[src/rtl/fetch_pkg.sv]
// Shared types and helpers for the instruction fetch realigner.
//   fa_state_t    : realigner state (what the next instruction start looks like)
//   is_compressed : RVC test on a 16-bit parcel (low two bits not 2'b11)
//   HALF_W        : width of one instruction parcel
package fetch_pkg;

    localparam int HALF_W = 16;

    typedef enum logic [1:0] {
        ALIGNED   = 2'd0,  // next instruction starts at bit 0 of the fetched word
        UNALIGNED = 2'd1,  // next instruction starts at bit 16 of the fetched word
        BUFFERED  = 2'd2   // next instruction starts in the saved halfword
    } fa_state_t;

    function automatic logic is_compressed(input logic [HALF_W-1:0] h);
        return h[1:0] != 2'b11;
    endfunction

endpackage

[src/rtl/fetch_realigner.sv]
// Instruction fetch realigner: turns the 32-bit word stream from the
// instruction memory into one instruction per transfer (16-bit compressed or
// 32-bit, including 32-bit instructions straddling a word boundary).
// Ports:
//   clk            rising-edge clock
//   reset          asynchronous, active-low reset
//   imem_addr_o    word-aligned fetch address
//   imem_rdata_i   combinational read data for imem_addr_o
//   redirect_i     restart fetch at redirect_pc_i (bit 0 ignored)
//   redirect_pc_i  redirect target
//   stall_i        core cannot take the current instruction
//   instr_valid_o  instr_o / instr_pc_o hold a complete instruction
//   instr_o        instruction, compressed ones zero-extended
//   instr_pc_o     address of the instruction's first halfword
//   compressed_o   instruction is a 16-bit compressed one
module fetch_realigner
    import fetch_pkg::*;
#(
    parameter logic [31:0] RESET_PC = 32'h0000_0000
) (
    input  logic        clk,
    input  logic        reset,
    output logic [31:0] imem_addr_o,
    input  logic [31:0] imem_rdata_i,
    input  logic        redirect_i,
    input  logic [31:0] redirect_pc_i,
    input  logic        stall_i,
    output logic        instr_valid_o,
    output logic [31:0] instr_o,
    output logic [31:0] instr_pc_o,
    output logic        compressed_o
);

    localparam fa_state_t RESET_STATE = RESET_PC[1] ? UNALIGNED : ALIGNED;

    fa_state_t          r_state;
    logic [31:0]        r_faddr;
    logic [31:0]        r_pc;
    logic [HALF_W-1:0]  r_hbuf;

    fa_state_t          w_state_nx;
    logic [31:0]        w_faddr_nx;
    logic [31:0]        w_pc_nx;
    logic [HALF_W-1:0]  w_hbuf_nx;
    logic               w_valid;
    logic [31:0]        w_instr;
    logic [HALF_W-1:0]  w_lo;
    logic [HALF_W-1:0]  w_hi;
    logic               w_unused_rpc0;

    assign w_lo          = imem_rdata_i[HALF_W-1:0];
    assign w_hi          = imem_rdata_i[31:HALF_W];
    assign w_unused_rpc0 = redirect_pc_i[0];

    always_ff @(posedge clk or negedge reset) begin
        if (!reset) begin
            r_state <= RESET_STATE;
            r_faddr <= {RESET_PC[31:2], 2'b00};
            r_pc    <= RESET_PC;
            r_hbuf  <= '0;
        end else begin
            r_state <= w_state_nx;
            r_faddr <= w_faddr_nx;
            r_pc    <= w_pc_nx;
            r_hbuf  <= w_hbuf_nx;
        end
    end

    always_comb begin
        w_state_nx = r_state;
        w_faddr_nx = r_faddr;
        w_pc_nx    = r_pc;
        w_hbuf_nx  = r_hbuf;
        w_valid    = 1'b0;
        w_instr    = '0;

        if (redirect_i) begin
            // Redirect wins over stall; any buffered halfword is stale.
            w_faddr_nx = {redirect_pc_i[31:2], 2'b00};
            w_pc_nx    = {redirect_pc_i[31:1], 1'b0};
            w_hbuf_nx  = '0;
            w_state_nx = redirect_pc_i[1] ? UNALIGNED : ALIGNED;
        end else begin
            case (r_state)
                ALIGNED: begin
                    w_valid = 1'b1;
                    if (is_compressed(w_lo)) begin
                        w_instr = {16'h0, w_lo};
                        if (!stall_i) begin
                            w_hbuf_nx  = w_hi;
                            w_faddr_nx = r_faddr + 32'd4;
                            w_pc_nx    = r_pc + 32'd2;
                            w_state_nx = BUFFERED;
                        end
                    end else begin
                        w_instr = imem_rdata_i;
                        if (!stall_i) begin
                            w_faddr_nx = r_faddr + 32'd4;
                            w_pc_nx    = r_pc + 32'd4;
                        end
                    end
                end
                UNALIGNED: begin
                    if (is_compressed(w_hi)) begin
                        w_valid = 1'b1;
                        w_instr = {16'h0, w_hi};
                        if (!stall_i) begin
                            w_faddr_nx = r_faddr + 32'd4;
                            w_pc_nx    = r_pc + 32'd2;
                            w_state_nx = ALIGNED;
                        end
                    end else begin
                        // First half of a straddling instruction: nothing to
                        // present yet, so this bubble ignores stall.
                        w_hbuf_nx  = w_hi;
                        w_faddr_nx = r_faddr + 32'd4;
                        w_state_nx = BUFFERED;
                    end
                end
                BUFFERED: begin
                    w_valid = 1'b1;
                    if (is_compressed(r_hbuf)) begin
                        // The current word is still unconsumed, so faddr stays.
                        w_instr = {16'h0, r_hbuf};
                        if (!stall_i) begin
                            w_pc_nx    = r_pc + 32'd2;
                            w_state_nx = ALIGNED;
                        end
                    end else begin
                        w_instr = {w_lo, r_hbuf};
                        if (!stall_i) begin
                            w_hbuf_nx  = w_hi;
                            w_faddr_nx = r_faddr + 32'd4;
                            w_pc_nx    = r_pc + 32'd4;
                        end
                    end
                end
                default: begin
                    w_state_nx = ALIGNED;
                end
            endcase
        end
    end

    assign imem_addr_o   = r_faddr;
    assign instr_valid_o = w_valid & reset;
    assign instr_o       = w_instr;
    assign instr_pc_o    = r_pc;
    assign compressed_o  = is_compressed(w_instr[HALF_W-1:0]);

endmodule
[config.mk]
export PLATFORM = asap7
export DESIGN_NAME = fetch_realigner
export DESIGN_NICKNAME = d
export VERILOG_FILES = /design/src/rtl/fetch_pkg.sv /design/src/rtl/fetch_realigner.sv
export SDC_FILE = /design/constraint.sdc
export NUM_CORES = 1
export LEC_CHECK = 0
export BUFFER_PORTS_ARGS = -buffer_cell BUFx2_ASAP7_75t_R
export CORE_MARGIN = 0.75
export CORE_UTILIZATION = 51
export CORNER = BC
export CTS_BUF_LIST = BUFx2_ASAP7_75t_R BUFx4_ASAP7_75t_R BUFx8_ASAP7_75t_R
export CTS_CLUSTER_SIZE = 14
export DETAILED_ROUTE_END_ITERATION = 8
export MAX_ROUTING_LAYER = M5
export PLACE_DENSITY = 0.8
export REMOVE_ABC_BUFFERS = 1
export SLEW_MARGIN = 20
export SYNTH_ARGS = -nofsm -noshare
export SYNTH_HDL_FRONTEND = slang
export SYNTH_SLANG_ARGS = --single-unit
[constraint.sdc]
# times in ps, capacitances in fF
create_clock -name clk -period 230 [get_ports clk]
set_clock_uncertainty 15 [all_clocks]
set_input_delay 11.5 -clock clk [delete_from_list [all_inputs] [get_ports clk]]
set_output_delay 11.5 -clock clk [all_outputs]
set_load 2 [all_outputs]
* After elaboration in Yosys (flattened, before gate mapping)
Cells that the tools add are included.
Storage, ports and cells: register bits after elaboration 82, latch bits 0, memory bits (writable) 0, ROM bits 0, bits of input ports 68, memories kept 0
Operators by class: $add $sub $neg 3, multiply operators 0, divide/modulo/power cells 0, order comparisons 0, eq/ne operators 12, shifts and indexed selects 0, mux-type cells 34, bitwise gates (word level) 1, reductions and logical operators 7
Operators with widths (number):
- 32-bit two-way mux | 13
- 32-bit one-hot mux with 3 select lines | 3
- 16-bit two-way mux | 6
- 32-bit by 3-bit adder with 32-bit output (second input constant) | 2
- 16-bit one-hot mux with 3 select lines | 1
- 32-bit by 2-bit adder with 32-bit output (second input constant) | 1
- 3-bit inequality test (second input constant) | 6
- 2-bit two-way mux | 6
- 2-bit inequality test (second input constant) | 4
- 2-bit one-hot mux with 3 select lines | 1
- 2-bit AND reduction | 2
- 4-bit AND reduction | 1
- 4-bit nonzero test | 1
- 1-bit two-way mux | 3
- 3-bit AND reduction | 1
- 2-bit by 1-bit equality test with 1-bit output (second input constant) | 1
- 2-bit equality test (second input constant) | 1
- 2-bit logical NOT | 1
- 1-bit one-hot mux with 2 select lines | 1
- 2-bit OR reduction | 1
- 1-bit bitwise AND | 1

* Logic depth before layout (Yosys ltp)
word-level depth 5, mapped depth 8

* Least setup slack after synthesis
Ideal clock, no wire load.
path kind reg2reg, start register r_pc[6], in the netlist instr_pc_o[6], end register r_pc[31], in the netlist instr_pc_o[31], arrival 221.8 ps, slack -22.2 ps, stages on the path, launching flop included 7, clock period less this slack 252.2 ps, path through DFFASRHQNx1 -> OR4x1 -> OR5x1 -> OR5x1 -> OR4x1 -> XNOR2x1 -> OAI21x1
Between the ends: longest elaborated chain between the ends 5, elaborated cells on any way between the ends 9
RTL lines:
- from (decl) | line fetch_realigner.sv:38 | logic [31:0] r_pc;
- from (signal assigned) | line fetch_realigner.sv:64 | r_pc <= w_pc_nx;
- 32-bit by 3-bit adder with 32-bit output / 32-bit by 2-bit adder with 32-bit output (equally long branches)
- 32-bit two-way mux, on equally long branches
- 32-bit two-way mux, on equally long branches | line fetch_realigner.sv:122, fetch_realigner.sv:87, fetch_realigner.sv:104
- 32-bit one-hot mux with 3 select lines (*) | line fetch_realigner.sv:84 | case (r_state)
- 32-bit two-way mux (*) | line fetch_realigner.sv:77 | if (redirect_i) begin
Every way passes the cells marked *; elsewhere a longest branch is shown, timed or not. The select of a mux whose other input is x is not followed. A chain may end at the register's enable or synchronous reset.

* Worst setup path in the final report
start register r_state[1], end register r_faddr[24], in the netlist imem_addr_o[24]
Between the ends: longest elaborated chain between the ends 3, elaborated cells on any way between the ends 8
RTL lines:
- from (decl) | line fetch_realigner.sv:36 | fa_state_t r_state;
- from (signal assigned) | line fetch_realigner.sv:62 | r_state <= w_state_nx;
- 2-bit equality test (tied with other cells) | line fetch_realigner.sv:84
- 32-bit one-hot mux with 3 select lines (tied with other cells) | line fetch_realigner.sv:84
- 32-bit two-way mux / 2-bit AND reduction (equally long branches)
- to (signal assigned) | line fetch_realigner.sv:58 | r_faddr <= {RESET_PC[31:2], 2'b00};
- to (signal assigned) | line fetch_realigner.sv:63 | r_faddr <= w_faddr_nx;
- to (decl) | line fetch_realigner.sv:37 | logic [31:0] r_faddr;
Several ways; a longest one is shown, not always the timed one.

==> run metrics <==
status=finished, violations left; failing checks=setup timing; Yosys top cell area share=0.350; Max Used Layer=M5; clk slew on worst S/H paths=19 ps; vias per cell=7.02; M2 WL=811 µm; area grow syn2layout=51.9%; Hold Path Class=in2reg; Synth top cells by count=INVx1 (83), DFFASRHQNx1 (79), AO21x1 (71), AND2x2 (65), OR3x1 (41); Syn Inst Count=669; largest cells by area after synthesis=DFFASRHQNx1 (35%), AO21x1 (7.3%), AND2x2 (6.6%); DP HPWL=1610 µm; DIE AREA=209 µm²; Fin. Hold Viols=0; Worst Tran Pin Value=186 ps; IO Pins=166; Worst VDD drop=4.76 mV; M4 WL post-DR=400 µm; Max Slew Vio Count=0; synth unique cells=37; Reg2Reg Depth=9; synth warn=1; crit-path cells=BUFx3 -> BUFx6f -> BUFx6f -> AOI21x1 -> OR3x2 -> BUFx6f -> OR3x2 -> XNOR2x1 -> AO21x1; Max Cap Viol=0; switch share=0.363; mean routed wirelength per cell=2.14 µm; DRC viols=0; first-pass GRT wire length=4110 µm; Leakage=79.2 nW; worst endpoint data arrival time=273 ps; Max FO, Critical Path=8; leading area contributor after synthesis=DFFASRHQNx1; Hold Path Depth=5; Root Buffer=BUFx4; top-count cell post-synth=INVx1; Core Region=164 µm²; n_diodes=0; Die Width=14.5 µm; Async SR Flop Fraction=1.00; Max Freq=3.95 GHz; Placed Area=107 µm²; crit path kind=reg2reg; Total Power=1.50 mW; Final Cell Area=130 µm²; Int Pwr=958 µW; sequential share of the synthesized area=0.350; Largest stage delay, worst path=48 ps; Netlist Area Pre-Place=85.6 µm²; TritonCTS clock tree=done; Die Ht=14.5 µm; Critical Path RT=250 ps; Post-DRT Antenna Nets=0; Tcrit/Tclk final=1.10; std cell rows=47; Rel. slew slack=0.418; RSZ-0062 raised after global routing=yes; top_reg_cell synth=DFFASRHQNx1; Initial Utilization=0.523; Power Density=11600 nW/µm²; Post-Syn Area per Cell=0.128 µm²; setup slack after layout=-23.0 ps; Vias=8913; Final GP Congestion=0.645; htree depth=3; routed wire length=2710 µm; largest net degree at the start of global routing=98; Clock Power Share=0.206; most common cell type on the critical path=BUFx6f; DR WL M3=1410 µm; Pre-Repair DR Iteration Count=4; logic gate share of total power=0.466; post-layout min period=253 ps; NetSw=547 µW; synthesized flop and latch total=79; port buffer count=161; Startpoint Class=register; sequential power share=0.328; Tot GR Track Use=0.199; Clock Sinks=79; CP max stage cell=DFFASRHQNx1; number of global-route vias before repair=8357; nets=1239; share of cells above drive strength 1=0.546; final setup violation count=106; CP Capture Type=register; GRT overflow=0; clock buffer depth=2; Clk Latency, worst-skew pair=49 ps; Iteration-0 DRC Markers=260; cts bufs inserted=9
-- registers in the layout, indices dropped and copies added (netlist names) --
register	cells
instr_pc_o	31
r_state	2
r_hbuf	16
imem_addr_o	30
-- cells by family (layout without fill, tap and decap cells) --
family,Yosys count,after routing,share of synthesized area
XOR/XNOR,40,40,0.0763
other,2,82,0.00102
buffers and inverters,129,550,0.0846
AND/OR/NAND/NOR,249,251,0.270
flip-flops,79,79,0.350
AO/OA/AOI/OAI,170,173,0.218
-- power by group through the flow --
stage          combinational [mW]  clock, mW  sequential (mW)
5_1_grt                     0.724      0.324            0.495
6_report                    0.701      0.311            0.493
4_1_cts                     0.656      0.307            0.492
2_1_floorplan               0.318          0            0.524
3_3_place_gp                0.542          0            0.503
3_5_place_dp                0.544          0            0.504
-- metal layers --
metal  track usage  vias to the layer above
M1               -                     3254
M2           0.328                     4659
M5          0.0388                        0
M3           0.335                      887
M7               -                        -
M6               -                        0
M4          0.0373                      113
-- timing repair --
| action | in CTS | in global routing |
|---|---|---|
| setup endpoints to repair | 74 | 106 |
| gates resized for setup | 80 | 46 |
| pin swaps | 83 | 82 |
| setup buffers | 30 | 13 |
| hold buffers | 165 | 0 |
| endpoints found under the hold margin | 156 | 0 |
| gates cloned | 9 | 6 |
-- cell type report --
cell class / instances / area [µm²]
Sequential cell: 79 / 29.9
Tap cell: 94 / 2.74
Fill cell: 738 / 33.7
Clock inverter: 4 / 0.262
Timing Repair Buffer: 452 / 37.7
Tie cell: 82 / 3.59
Multi-Input combinational cell: 464 / 51.0
Clock buffer: 11 / 1.17
Inverter: 83 / 3.66
-- critical path: cells and delay by family, from the launching register on --
kind	cells	cell delay, ps
and+or+nand+nor	2	65
AOI/OAI and AO/OA	2	31
buffers and inverters	4	67
DFF	1	48
xor gates and xnor gates	1	10
-- worst paths after layout --
kind | start | endpoint | slack (ps)
setup / recovery | r_state[1]$_DFFE_PN0P_ | imem_addr_o[24]$_DFFE_PN0P_ | -23
hold / removal | redirect_pc_i[11] | imem_addr_o[11]$_DFFE_PN0P_ | 2
setup reg to reg | r_state[1]$_DFFE_PN0P_ | imem_addr_o[24]$_DFFE_PN0P_ | -23
hold reg to reg | r_hbuf[13]$_DFFE_PN0P_ | r_hbuf[13]$_DFFE_PN0P_ | 32
max in group asynchronous | reset | r_hbuf[10]$_DFFE_PN0P_ | 147
min in group asynchronous | reset | imem_addr_o[9]$_DFFE_PN0P_ | 4
-- through the flow --
| step | TNS, ps | hold WS (ps) | util | cells | worst slack, ps |
|---|---|---|---|---|---|
| 4_1_cts | -727 | 0.517 | 0.774 | 1250 | -17.0 |
| 3_5_place_dp | -362 | 11.9 | 0.652 | 1031 | -26.9 |
| 6_report | -1384 | 2.14 | 0.794 | 1269 | -23.0 |
| 3_3_place_gp | -269 | 12.0 | 0.652 | 1031 | -21.0 |
| 2_1_floorplan | -7823 | -20.4 | - | 703 | -127 |
| 5_1_grt | -1727 | 0.710 | 0.794 | 1269 | -27.1 |
-- cells in the final DEF, fill, tap and decap left out, types with 14 or more instances in the layout --
| cell | Yosys | final |
|---|---|---|
| BUFx2 | 40 | 295 |
| BUFx3 | 3 | 120 |
| INVx1 | 83 | 81 |
| DFFASRHQNx1 | 79 | 79 |
| TIEHIx1 | 1 | 79 |
| AO21x1 | 71 | 71 |
| AND2x2 | 65 | 52 |
| OR3x1 | 41 | 40 |
| OR4x1 | 38 | 36 |
| BUFx6f | 3 | 35 |
| XNOR2x2 | 32 | 32 |
| OAI21x1 | 24 | 24 |
| AND3x1 | 27 | 23 |
| OR5x1 | 19 | 19 |
| NAND2x1 | 20 | 18 |
| OR2x2 | 15 | 15 |
| AND2x4 | 0 | 14 |
Note: power is estimated with default switching activity, not from simulation.
